===== src/rtl/simd_mult_stream.sv =====
// Purpose     : pairs unsigned (a,b) beats onto the two 8x8 lanes of a SIMD-split DSP and returns products in input order.
// Latency     : out_valid rises three cycles after the accepting edge of a pair's last beat (DSP_LAT+2 cycles after the issue cycle).
// Backpressure: in_ready is high only while at least two result slots are unclaimed; out_ready stalls pop from the result FIFO.
//
// Ports:
//   clk, rst_n                        clock, asynchronous active-low reset
//   in_valid/in_ready/in_a/in_b/in_last  operand stream; in_last flushes an unpaired beat as a single
//   a0,b0,a1,b1                       registered lane operands towards the DSP input registers
//   z0,z1                             lane products returned from the DSP
//   out_valid/out_ready/out_z         product stream, same order as the operand beats

// Purpose     : result FIFO with a dual write port (one or two entries per edge) and a single read port.
// Latency     : a write is visible at the head on the cycle after the write edge.
// Backpressure: none internally; the writer guarantees space, overflow is flagged by an assertion.
//
// Ports:
//   wr_vld/wr_two/wr_dat0/wr_dat1   write wr_dat0, and also wr_dat1 when wr_two, in one edge
//   rd_rdy/rd_vld/rd_dat            pop interface, rd_dat is the head entry
//   count                           current occupancy (0..DEPTH)
module simd_mult_stream_fifo #(
    parameter int W     = 16,
    parameter int DEPTH = 4,
    parameter int CW    = $clog2(DEPTH + 1)
) (
    input  logic          clk,
    input  logic          rst_n,
    input  logic          wr_vld,
    input  logic          wr_two,
    input  logic [W-1:0]  wr_dat0,
    input  logic [W-1:0]  wr_dat1,
    input  logic          rd_rdy,
    output logic          rd_vld,
    output logic [W-1:0]  rd_dat,
    output logic [CW-1:0] count
);
    localparam int PW = $clog2(DEPTH);

    logic [W-1:0]  mem [DEPTH];
    logic [PW-1:0] wr_ptr;
    logic [PW-1:0] rd_ptr;
    logic [CW-1:0] wr_n;
    logic          pop;

    assign rd_vld = (count != '0);
    assign rd_dat = mem[rd_ptr];
    assign pop    = rd_vld & rd_rdy;

    always_comb begin
        wr_n = '0;
        if (wr_vld) begin
            wr_n = wr_two ? CW'(2) : CW'(1);
        end
    end

    // Storage carries no reset; occupancy and pointers alone define validity.
    always_ff @(posedge clk) begin
        if (wr_vld) begin
            mem[wr_ptr] <= wr_dat0;
            if (wr_two) begin
                mem[wr_ptr + 1'b1] <= wr_dat1;
            end
        end
    end

    // DEPTH is a power of two, so pointer arithmetic wraps on its own.
    always_ff @(posedge clk or negedge rst_n) begin
        if (!rst_n) begin
            wr_ptr <= '0;
            rd_ptr <= '0;
            count  <= '0;
        end else begin
            wr_ptr <= wr_ptr + PW'(wr_n);
            if (pop) begin
                rd_ptr <= rd_ptr + 1'b1;
            end
            count <= count + wr_n - CW'(pop);
        end
    end

    no_overflow: assert property (@(posedge clk) disable iff (!rst_n)
        ({1'b0, count} + {1'b0, wr_n} <= (CW+1)'(DEPTH) + (CW+1)'(pop)));
endmodule

module simd_mult_stream #(
    parameter int A_W        = 8,
    parameter int B_W        = 8,
    parameter int Z_W        = 16,
    parameter int DSP_LAT    = 1,
    parameter int FIFO_DEPTH = 4
) (
    input  logic           clk,
    input  logic           rst_n,
    input  logic           in_valid,
    output logic           in_ready,
    input  logic [A_W-1:0] in_a,
    input  logic [B_W-1:0] in_b,
    input  logic           in_last,
    output logic [A_W-1:0] a0,
    output logic [B_W-1:0] b0,
    output logic [A_W-1:0] a1,
    output logic [B_W-1:0] b1,
    input  logic [Z_W-1:0] z0,
    input  logic [Z_W-1:0] z1,
    output logic           out_valid,
    input  logic           out_ready,
    output logic [Z_W-1:0] out_z
);
    localparam int CW = $clog2(FIFO_DEPTH + 1);
    localparam logic [CW:0] READY_MAX = (CW+1)'(FIFO_DEPTH - 2);

    typedef enum logic {
        EMPTY = 1'b0,
        HALF  = 1'b1
    } pair_state_t;

    pair_state_t    state_q;
    pair_state_t    state_d;
    logic [A_W-1:0] a0_d;
    logic [B_W-1:0] b0_d;
    logic [A_W-1:0] a1_d;
    logic [B_W-1:0] b1_d;
    logic           accept;
    logic           issue_vld;
    logic           issue_two;

    // Delay line: stage 0 is loaded at the accepting edge, stage DSP_LAT is
    // the head that lines up with z0/z1 for that issue.
    logic [DSP_LAT:0] dl_vld_q;
    logic [DSP_LAT:0] dl_two_q;
    logic             head_vld;
    logic             head_two;

    logic [CW-1:0]  inflight_q;
    logic [CW-1:0]  issue_n;
    logic [CW-1:0]  retire_n;
    logic [CW-1:0]  fifo_cnt;
    logic [CW:0]    used_slots;

    // Ready depends only on registered counters so there is no in_valid ->
    // in_ready path. Two free slots cover the worst case of a completed pair.
    // Holding it low during reset keeps the upstream from seeing a ready
    // before the block is running.
    assign used_slots = {1'b0, fifo_cnt} + {1'b0, inflight_q};
    assign in_ready   = rst_n & (used_slots <= READY_MAX);
    assign accept     = in_valid & in_ready;

    assign head_vld = dl_vld_q[DSP_LAT];
    assign head_two = dl_two_q[DSP_LAT];

    always_comb begin
        state_d   = state_q;
        a0_d      = a0;
        b0_d      = b0;
        a1_d      = a1;
        b1_d      = b1;
        issue_vld = 1'b0;
        issue_two = 1'b0;
        if (accept) begin
            unique case (state_q)
                EMPTY: begin
                    a0_d = in_a;
                    b0_d = in_b;
                    if (in_last) begin
                        // Lone beat at a burst end goes out on lane 0;
                        // lane 1 is zeroed and its product is never collected.
                        a1_d      = '0;
                        b1_d      = '0;
                        issue_vld = 1'b1;
                    end else begin
                        state_d = HALF;
                    end
                end
                HALF: begin
                    a1_d      = in_a;
                    b1_d      = in_b;
                    issue_vld = 1'b1;
                    issue_two = 1'b1;
                    state_d   = EMPTY;
                end
                default: state_d = EMPTY;
            endcase
        end
    end

    always_ff @(posedge clk or negedge rst_n) begin
        if (!rst_n) begin
            state_q <= EMPTY;
            a0      <= '0;
            b0      <= '0;
            a1      <= '0;
            b1      <= '0;
        end else begin
            state_q <= state_d;
            a0      <= a0_d;
            b0      <= b0_d;
            a1      <= a1_d;
            b1      <= b1_d;
        end
    end

    // Lane registers may be overwritten at the edge after issue: the DSP
    // input registers sample the old operands at that same edge.
    always_ff @(posedge clk or negedge rst_n) begin
        if (!rst_n) begin
            dl_vld_q <= '0;
            dl_two_q <= '0;
        end else begin
            dl_vld_q[0] <= issue_vld;
            dl_two_q[0] <= issue_two;
            for (int i = 1; i <= DSP_LAT; i++) begin
                dl_vld_q[i] <= dl_vld_q[i-1];
                dl_two_q[i] <= dl_two_q[i-1];
            end
        end
    end

    always_comb begin
        issue_n  = '0;
        retire_n = '0;
        if (issue_vld) begin
            issue_n = issue_two ? CW'(2) : CW'(1);
        end
        if (head_vld) begin
            retire_n = head_two ? CW'(2) : CW'(1);
        end
    end

    // Products move from inflight to the FIFO at the same edge, so the sum
    // used for credit does not change on collection.
    always_ff @(posedge clk or negedge rst_n) begin
        if (!rst_n) begin
            inflight_q <= '0;
        end else begin
            inflight_q <= inflight_q + issue_n - retire_n;
        end
    end

    // z is stored verbatim; Z_W is expected to be at least A_W+B_W.
    simd_mult_stream_fifo #(
        .W     (Z_W),
        .DEPTH (FIFO_DEPTH),
        .CW    (CW)
    ) u_fifo (
        .clk     (clk),
        .rst_n   (rst_n),
        .wr_vld  (head_vld),
        .wr_two  (head_two),
        .wr_dat0 (z0),
        .wr_dat1 (z1),
        .rd_rdy  (out_ready),
        .rd_vld  (out_valid),
        .rd_dat  (out_z),
        .count   (fifo_cnt)
    );
endmodule


===== config.mk =====
export PLATFORM = ihp-sg13g2
export DESIGN_NAME = simd_mult_stream
export DESIGN_NICKNAME = d
export VERILOG_FILES = /design/src/rtl/simd_mult_stream.sv
export SDC_FILE = /design/constraint.sdc
export NUM_CORES = 1
export LEC_CHECK = 0
export BUFFER_PORTS_ARGS = -buffer_cell sg13g2_buf_2
export CORE_UTILIZATION = 51
export CTS_CLUSTER_DIAMETER = 100
export DETAILED_ROUTE_END_ITERATION = 7
export PLACE_DENSITY_LB_ADDON = 0.08
export SYNTH_ARGS = -nofsm -noshare
export SYNTH_HDL_FRONTEND = slang
export SYNTH_SLANG_ARGS = --single-unit

===== constraint.sdc =====
create_clock -name clk -period 1.1 [get_ports clk]
set_input_delay 0.22 -clock clk [delete_from_list [all_inputs] [get_ports clk]]
set_output_delay 0.22 -clock clk [all_outputs]
set_load 0.03 [all_outputs]

# Yosys cells after proc, flatten, opt, wreduce, memory -nomap -nowiden
# Memories as Yosys holds them, arrays and structs flattened.
# Index checks and enable logic that the tools add are counted.
# word_totals
regBits	47
ramBits	64
inputBits	53
output_inout_bits	50
elab_cells	48
n_memories	1
# mem_list
name	words	width	rd	rd_clocked_by_memory_dff	write_ports	line	source
u_fifo.mem	4	16	1	0	2	38	logic [W-1:0] mem [DEPTH];
# op_classes
addsub	8
order_cmp	1
n_eq_ne	1
mux	19
bitwise_logic	4
reduce_logical	3
# op_table
op	count
$pmux 8 s2	2
$mux 1	10
$mux 8	1
$add 3x3->3	2
$mux 2	3
$add 2x1->2 const B	2
$add 3x3->4	1
$le 4x2->1 const B	1
$pmux 1 s2	2
$reduce_and 2->1	2
$and 1x1->1	3
$mux 3	1
$reduce_bool 3->1	1
$sub 3x1->3	1
$sub 3x3->3	1
$add 2x2->2	1
$ne 2x2->1 const B	1
$not 1->1	1

# Depth between registers and ports, before layout
# Gate-level depths: netlist (run 1).
# logic_depth
depth_word	9
ltp_mapped	10
ltp_nobuf	6

# By module
# From an unflattened synthesis (run 1), not the netlist that was laid out.
# unflattened
hier_cells	440
hier_area_um2	9774.2
# by_module_without_submodules
mod	n_inst	cells_per_inst	area_per_inst_um2	seq_area_each_um2
simd_mult_stream_fifo	1	310	6835.4	3478.2
simd_mult_stream	1	130	2938.7	1959.6

# Least setup slack after synthesis (run 1)
# OpenSTA, ideal clock, no wires.
# synth_path
path_kind	flip-flop to output port
startpoint	reg u_fifo.rd_ptr[0]
endpoint	out out_z[10]
arrival_time_ps	935
t_required_ps	880
setup_slack_ps	-55
stages_incl_launch_ff	4
path_buffers	2
path_cell_list	dfrbpq_1 > buf_2 > buf_2 > mux4_1
# synth_between
elab_chain_len	1
# synth_lines
element	line	source
start, declared	40	logic [PW-1:0] rd_ptr;
start signal, assigned	74	rd_ptr <= rd_ptr + 1'b1;
$mem_v2 4x16	--	
end, declared	106	output logic [Z_W-1:0] out_z
# Every way passes these cells.

# Worst setup path in the final report (run 1)
# layout_path
startpoint	reg u_fifo.rd_ptr[0]
endpoint	out out_z[4]
# The elaborated chain is that of the path after synthesis.

==> impl_metrics.toml, run 1 <==
[logic_synthesis]
synth.cell_area_mm2 = 0.00993
synth_sequential_area_ratio_pct = 54.8
synth.area.top_cells = "dfrbpq_1 55%, a21oi_1 6.3%, mux4_1 6.1%, nand2_1 5.6%, a22oi_1 5.5%"
post-synth-top-count-cell = "dfrbpq_1"
synth.top_cell.area_share_pct = 54.8
synth-seq-cells = 111
yosysUniqueCellTypes = 32
ys.flop_type = "dfrbpq_1"
synth_top_cell_by_area = "dfrbpq_1"
post_synth_inst_count = 529
synth_area_per_cell_um2 = 18.8
synthesis.yosys.warnings = 1
synth.cells.most_frequent = "111 x dfrbpq_1, 77 x nand2_1, 69 x a21oi_1"

[sta]
setup_viol_count_final = 17
post-route-period-util_pct = 109
finalWorstSetupSlack_ns = -0.0986
drv_fanout = 1
maxSlewHeadroom_pct = 90.8
final_hold_violation_count = 0
timing.fmax_mhz = 834
fin_skew_ns = 0.00803
maxSlewViolCount = 0
tightest_slew_ns = 0.230
finalCriticalPeriod_ns = 1.20
rsz_0062_raised_after_global_routing = "true"

[die]
tapCellCount = 0
fp-row-count = 36
initial_core_util_pct = 52.4
design.portCount = 103
die_w_um = 175
overall_die_area_mm2 = 0.0305
floorplan.die.height_um = 175
core_area_mm2 = 0.0189

[placement]
placed_cells = 727
placement.cell_area_mm2 = 0.0116
finalWeightedCongestion = 0.517
detailedPlacementHpwl_mm = 14.9
portBuffers = 102
dpl_worst_slack_ns = -0.0167

[critical_path]
worst-path-max-fanout = 3
timing.critical_path.slowest_stage_cell = "mux4_1"
cp-end-kind = "primary output"
worst-endpoint-arrival_ns = 0.98
worstPathCellList = "buf_2, buf_8, mux4_1, buf_4"
critical_path.startpoint = "u_fifo.rd_ptr[0]"
setup.worst_path.start_class = "flop"
setup.worst_path.class = "flop to primary output"
timing.critical_path.slowest_cell_delay_ns = 0.22
critical_path_buf_inv_count = 3
reg2reg_from = "u_fifo.wr_ptr[1]"
critical_path.top_delay_family = "buffers and inverters"
worst_ep_required_time_ns = 0.88

[routing]
route.final.wire_length_mm = 19.1
via_count = 4317
antenna_left = 0
via_per_inst = 5.70
first_iter_violations = 172
drc_errors = 0
detail_route.first_pass.iterations = 4
routedWlPerCell_um = 25.2

[worst_hold_path]
hp-class = "primary input to flop"
worstHoldStart = "in_a[2]"

[global_route]
global_route_wire_length_before_repair_mm = 30.3
globalRouteOverflowTotal = 0
antenna_found_initial = 0
vias_in_the_first_global_route = 4712
grtUsageTotal_pct = 8.66
grt_start_max_net_pins = 17

[finish]
share_of_layout_cells_above_drive_strength_1_pct = 26.4
inserted_diodes = 0
stdcell_area_mm2 = 0.0128
finalCoreUtilization_pct = 67.5
final_net_count = 811
area_delta_synth_final_pct = 28.8
final_cell_count_no_fill = 757

[clock_network]
clock_tree.buffer_depth = 2
htree_levels = 4
clock_latency_ns = 0.30
path_clk_slew_ns = 0.03
cts_num_sinks = 111
numCtsBuffers = 17
clock-root-buffer = "buf_8"
cts_tree = "done"

[pwr]
power_uw = 9710
power.leakage_uw = 0.489
power_density_mw_per_mm2 = 760
ir_worst_vdd_mv = 11.4

[job]
cap_violations = 0

[outcome]
status = "finished, violations left"
violated_checks = "max-fanout violations, negative setup slack"
## what timing repair did
item | 4_1_cts | 5_1_grt
setup endpoints to repair | 20 | 87
resized for setup | 30 | 35
setup buffers | 8 | 4
pin swaps | 3 | 6
hold buffers | 0 | 0
## cells by family after synthesis
logic type,synth area share (%)
AND/OR/NAND/NOR,14.4
AO/OA/AOI/OAI,13.2
other,0.0731
multiplexers,9.25
XOR/XNOR,1.75
buffers and inverters,6.56
flip-flops,54.8
## worst paths after layout
path / endpoint / slack [ns] / cells past startpoint
max in group asynchronous: a0[2] / 0.47 / 3
max reg2reg: u_fifo.mem[3][15] / 0.05 / 8
max: out_z[4] / -0.1 / 4
min: a1[2] / 0.11 / 3
min in group asynchronous: inflight_q[1] / 0.31 / 2
min reg2reg: dl_vld_q[1] / 0.19 / 0
## stage by stage
step	hold WS, ns	setup TNS (ns)
final	0.106	-1.22
after global routing	0.0774	-2.14
after CTS	0.0850	-1.49
after detailed placement	0.184	-0.0167
after global placement	0.185	0
after floorplan	0.184	0
## state kept, by name (all words and copies together) (netlist names)
register and cells:
dl_vld_q 2, u_fifo.count 3, u_fifo.rd_ptr 2, b1 8
a1 8, inflight_q 3, dl_two_q 2, u_fifo.mem 64
u_fifo.wr_ptr 2, b0 8, state_q 1, a0 8
## area by class of cell
cell class                 count  area, µm²
inverter                      20        111
tie                           64        464
clock buffer                  17        749
sequential                   111       5450
clock inverter                 1       5.44
timing repair buffer         190       2120
multi-input combinational    354       3880
fill                         886       6150
## layer usage
metal	part of all wire [%]	wire [µm]	track usage, %
Metal4	2.7	509	0.193
Metal5	0	0	0
Metal2	54	10300	21.8
Metal3	43	8270	13.6
## cell usage in the layout, fill, tap and decap left out, types with 2 or more instances in the layout
cell type  instances
inv_1             20
a21oi_1           67
or2_2              2
nor2_2             8
nor3_2             2
a22oi_1           50
dfrbpq_1         102
mux2_1            17
nand2b_1           2
nand3_1            7
o21ai_1            7
buf_8             23
buf_1             37
buf_4             27
xor2_1             3
nor3_1             3
a21oi_2            3
xnor2_1            9
tiehi             64
buf_2            104
nand2_2            2
and2_2             2
nor2b_1           32
buf_16            16
a21o_1             4
mux4_1            16
dfrbpq_2           9
nand2_1           75
nor2_1            36
## where the power goes
part           total (µW)  internal (µW)  switching (µW)
Combinational        1210            811             395
Clock                3280           2180            1100
Sequential           5230           5180            44.2
## worst register-to-register path, stage delays in order (launching register included)
cell	delay, ns
dfrbpq_2	0.21
inv_2	0.05
nor3_2	0.12
and2_2	0.15
buf_8	0.08
buf_2	0.12
nor2b_1	0.05
a21oi_1	0.08
a21oi_1	0.07
Power figures use the tool's default switching activity.
==> run 2, diff against run 1 <==
--- a/config.mk
+++ b/config.mk
@@ -11,3 +11,4 @@
 export DETAILED_ROUTE_END_ITERATION = 7
-export PLACE_DENSITY_LB_ADDON = 0.08
+export GPL_TIMING_DRIVEN = 0
+export PLACE_DENSITY = 0.78
 export SYNTH_ARGS = -nofsm -noshare
--- a/constraint.sdc
+++ b/constraint.sdc
@@ -3,2 +3,2 @@
 set_output_delay 0.22 -clock clk [all_outputs]
-set_load 0.03 [all_outputs]
+set_load 0.02 [all_outputs]
==> impl_metrics.toml, run 2 (synthesis gave the netlist of run 1 again) <==
[sta]
fin_skew_ns = 0.0135
setup_viol_count_final = 79
tightest_slew_ns = 0.257
final_hold_violation_count = 0
timing.fmax_mhz = 756
worst_hold_slack_ns = 0.110
drv_fanout = 1
finalWorstSetupSlack_ns = -0.223
maxSlewViolCount = 0
post-route-period-util_pct = 120
rsz_0062_raised_after_global_routing = "true"
finalCriticalPeriod_ns = 1.32
maxSlewHeadroom_pct = 89.8

[finish]
fill_cells = 651
final_net_count = 888
top_library_cells_by_usage_in_the_layout_fill_and_taps_aside = "125 x buf_2, 103 x dfrbpq_1, 70 x buf_1"
inserted_diodes = 0
largest_reg_flops = 64
max_flop_register = "u_fifo.mem"
regArea_mm2 = 0.00545
area_delta_synth_final_pct = 49.4
mostFrequentLayoutCell = "buf_2"
area_of_the_multi_input_gates_mm2 = 0.00427
stdcell_area_mm2 = 0.0148
share_of_layout_cells_above_drive_strength_1_pct = 39.4

[clock_network]
path_clk_slew_ns = 0.03
clock_tree.buffer_depth = 2
clock_latency_ns = 0.31
htree_levels = 4
cts_num_sinks = 111
numCtsBuffers = 17
clock-root-buffer = "buf_8"
cts_tree = "done"

[critical_path]
worst_r2r_setup_slack_ns = -0.15
worst-path-max-fanout = 8
setup.worst_path.start_class = "flop"
crit-reg2reg-capture = "inflight_q[2]"
timing.reg2reg.worst_path_depth = 8
reg2reg_from = "inflight_q[0]"
cp-end-kind = "primary output"
worst-endpoint-arrival_ns = 1.10
setup.worst_path.class = "flop to primary output"
worst_ep_required_time_ns = 0.88
critical_path.startpoint = "u_fifo.rd_ptr[0]"

[die]
design.portCount = 103
die_w_um = 175
core_area_mm2 = 0.0189
floorplan.die.height_um = 175
overall_die_area_mm2 = 0.0305
initial_core_util_pct = 52.4
fp-row-count = 36
tapCellCount = 0

[outcome]
violated_checks = "max-fanout violations, negative setup slack"
status = "finished, violations left"

[placement]
finalWeightedCongestion = 0.568
portBuffers = 101
detailedPlacementHpwl_mm = 16.9
placement.cell_area_mm2 = 0.0116

[global_route]
vias_in_the_first_global_route = 5187
grtUsageTotal_pct = 11.0
antenna_found_initial = 0
globalRouteOverflowTotal = 0
global_route_wire_length_before_repair_mm = 37.8
grt_start_max_net_pins = 17

[worst_hold_path]
hp-class = "primary input to flop"
worstHoldStart = "in_b[2]"
hold-path-endpoint = "b1[2]"
hold-path-cell-count = 3

[routing]
route.final.wire_length_mm = 28.3
detail_route.first_pass.iterations = 5
via_count = 5525
antenna_left = 0
drc_errors = 0
via_per_inst = 6.62
routedWlPerCell_um = 33.9
first_iter_violations = 431

[pwr]
ir_worst_vdd_mv = 8.51
power_density_mw_per_mm2 = 683
power.leakage_uw = 0.430

[job]
cap_violations = 0
==> run 2: cell count changes in the layout (fill, tap and decap cells not counted), moves of 6 or more <==
cell / previous run / this run
nor2_2: 8 / 14
buf_16: 16 / 38
buf_4: 27 / 5
buf_1: 37 / 70
nand2_1: 75 / 60
nor2_1: 36 / 30
nor2b_1: 32 / 15
nand2_2: 2 / 17
nor2b_2: 0 / 17
a21oi_2: 3 / 47
a21oi_1: 67 / 23
buf_8: 23 / 46
buf_2: 104 / 125
==> run 2: report_power, final <==
part	switching [µW]	internal (µW)
Combinational	551	1030
Clock	1160	2180
Sequential	26.0	5180
Total	1740	8390
==> run 2: worst max path at each step <==
stage / end / slack, ns / depth (start not counted)
floorplan: inflight_q[2] / 0.003 / 9
global placement: inflight_q[2] / -0.59 / 7
detailed placement: a0[3] / -0.80 / 10
CTS: out_z[7] / -0.25 / 6
global route: out_z[7] / -0.28 / 5
finish: out_z[7] / -0.22 / 5
==> run 2: area by class of cell <==
type,instances,area share (%)
sequential,111,36.7
clock inverter,1,0.0367
clock buffer,17,5.05
multi-input combinational,354,28.8
buffer,30,4.78
tie,64,3.13
inverter,20,0.819
timing repair buffer,237,20.7
==> run 2: critical path, cell delays in order (launching register included) <==
cell      delay [ns]
dfrbpq_2        0.21
buf_16          0.09
buf_16          0.07
buf_16          0.08
mux4_1          0.26
buf_8           0.10
==> run 2: metrics by stage <==
stage          setup WS [ns]  utilization (%)  total power, µW  cells  setup TNS, ns
5_1_grt               -0.281             78.3            10400    834         -14.44
3_3_place_gp          -0.594             59.7             6330    693         -25.53
2_1_floorplan        0.00345                -             6110    592              0
4_1_cts               -0.250             70.8            10000    796          -7.98
3_5_place_dp          -0.799             61.3             6400    734         -48.31
6_report              -0.223             78.3            10100    834          -7.53
==> run 2: repair_timing <==
action,CTS,global route
endpoints found under the setup margin,114,115
setup buffers,53,50
resized for setup,124,184
hold endpoints to repair,0,0
pin swaps,32,48
hold buffers,0,0
==> run 2: metal layers <==
layer	GRT usage (%)	wire (µm)	vias to the layer above
Metal5	0	66	-
Metal3	16.0	11500	409
Metal1	-	-	2490
Metal2	28.5	13800	2620
Metal4	1.01	2980	6
==> run 3, diff against run 2 <==
- MAX_ROUTING_LAYER: not set -> Metal4
- TNS_END_PERCENT: not set -> 20
==> impl_metrics.toml, run 3 (synthesis gave the netlist of run 1 again) <==
[die]
core_area_mm2 = 0.0189
overall_die_area_mm2 = 0.0305
floorplan.die.height_um = 175
design.portCount = 103
die_w_um = 175
tapCellCount = 0
fp-row-count = 36
initial_core_util_pct = 52.4

[critical_path]
critical_path.startpoint = "u_fifo.rd_ptr[0]"
cp-end-kind = "primary output"
reg2reg_from = "u_fifo.wr_ptr[0]"
worst-endpoint-arrival_ns = 1.09
setup.worst_path.class = "flop to primary output"
setup.worst_path.start_class = "flop"
worst-path-max-fanout = 8
worst_ep_required_time_ns = 0.88

[routing]
wl_metal4_mm = 2.33
drc_errors = 0
route.final.wire_length_mm = 25.3
first_iter_violations = 410
antenna_left = 0
routedWlPerCell_um = 31.9
via_count = 5093
detail_route.first_pass.iterations = 5
wl_metal3_mm = 10.6
via_per_inst = 6.41
wl_metal2_mm = 12.4

[sta]
setup_viol_count_final = 93
final_hold_violation_count = 0
finalCriticalPeriod_ns = 1.31
drv_fanout = 1
rsz_0062_raised_after_global_routing = "true"
maxSlewHeadroom_pct = 90.1
tightest_slew_ns = 0.248
maxSlewViolCount = 0
fin_skew_ns = 0.00520
timing.setup.tns_ns = -9.00
timing.fmax_mhz = 764
worst_hold_slack_ns = 0.108
finalWorstSetupSlack_ns = -0.208
post-route-period-util_pct = 119

[global_route]
antenna_found_initial = 0
grtUsageTotal_pct = 15.0
globalRouteOverflowTotal = 0
grt_start_max_net_pins = 17
global_route_wire_length_before_repair_mm = 37.2
vias_in_the_first_global_route = 5105

[clock_network]
clock_latency_ns = 0.30
cts_tree = "done"
cts_num_sinks = 111
clock_tree.buffer_depth = 2
numCtsBuffers = 17
htree_levels = 4
clock-root-buffer = "buf_8"
postCtsHoldBufs = 0
path_clk_slew_ns = 0.03

[finish]
max_flop_register = "u_fifo.mem"
top_library_cells_by_usage_in_the_layout_fill_and_taps_aside = "118 x buf_2, 106 x dfrbpq_1, 66 x nand2_1"
area_delta_synth_final_pct = 38.7
share_of_layout_cells_above_drive_strength_1_pct = 29.8
fill_cells = 762
mostFrequentLayoutCell = "buf_2"
largest_reg_flops = 64
inserted_diodes = 0
stdcell_area_mm2 = 0.0138
final_net_count = 848

[pwr]
part_of_the_power_in_registers_pct = 52.2
ir_worst_vdd_mv = 15.7
power_density_mw_per_mm2 = 724
p_comb_share_pct = 14.5
p_switching_uw = 1660
internal-power_uw = 8310
power_uw = 9980
switching_share_pct = 16.7
power.share.clock_pct = 33.3
power.leakage_uw = 0.461

[outcome]
status = "finished, violations left"
violated_checks = "max-fanout violations, negative setup slack"

[worst_hold_path]
worstHoldStart = "in_a[1]"
hp-class = "primary input to flop"

[placement]
portBuffers = 101
placement.cell_area_mm2 = 0.0116
dpl_worst_slack_ns = -0.799
detailedPlacementHpwl_mm = 16.9
finalWeightedCongestion = 0.712

[job]
cap_violations = 0
[run 3: cell count changes in the layout (fill, tap and decap cells not counted), moves of 6 or more]
| cell | before | now |
|---|---|---|
| nand2_2 | 17 | 11 |
| nor2b_2 | 17 | 1 |
| buf_8 | 46 | 32 |
| buf_16 | 38 | 31 |
| a21oi_1 | 23 | 61 |
| buf_1 | 70 | 52 |
| nand2_1 | 60 | 66 |
| buf_2 | 125 | 118 |
| nor2b_1 | 15 | 31 |
| a21oi_2 | 47 | 9 |
| buf_4 | 5 | 11 |
[run 3: final cells by class]
class	count	area [µm²]	share of cell area [%]
buffer	34	633	4.60
clock buffer	17	749	5.44
clock inverter	1	5.44	0.0395
inverter	20	123	0.896
multi-input combinational	354	3960	28.8
sequential	111	5450	39.6
tie	64	464	3.37
timing repair buffer	193	2390	17.3
[run 3: power groups by stage]
stage               registers, µW  clock network, µW  logic [µW]
finish                       5210               3320        1450
global route                 5210               3490        1500
CTS                          5190               3330        1460
detailed placement           5220                  0        1180
global placement             5220                  0        1110
floorplan                    5220                  0         887
[run 3: worst paths after layout]
kind	endpoint	slack (ns)	depth (start not counted)
setup / recovery	out_z[7]	-0.21	5
hold / removal	a1[1]	0.11	3
setup reg to reg	u_fifo.mem[0][15]	-0.20	9
hold reg to reg	dl_vld_q[1]	0.19	0
max in group asynchronous	b1[5]	0.07	5
min in group asynchronous	u_fifo.wr_ptr[1]	0.37	3
[run 3: worst max-delay path, cell delays in order, from the launching register on]
cell	delay, ns
dfrbpq_2	0.21
buf_16	0.08
buf_16	0.07
buf_16	0.08
mux4_1	0.25
buf_8	0.10
[run 3: timing repair]
action / in CTS / in global routing
gates resized for setup: 137 / 41
setup buffers: 29 / 22
pin swaps: 26 / 25
setup endpoints to repair: 114 / 102
[run 3: metal layers]
layer / track usage (%) / share of wire (%)
Metal5: - / 0
Metal4: 0.742 / 9.2
Metal3: 16.0 / 42
Metal2: 28.0 / 49
[run 3: per-stage QoR]
step | cells | utilization [%]
after floorplan | 592 | -
after global placement | 693 | 59.7
after detailed placement | 734 | 61.3
after CTS | 774 | 70.4
after global routing | 794 | 72.7
final | 794 | 72.7
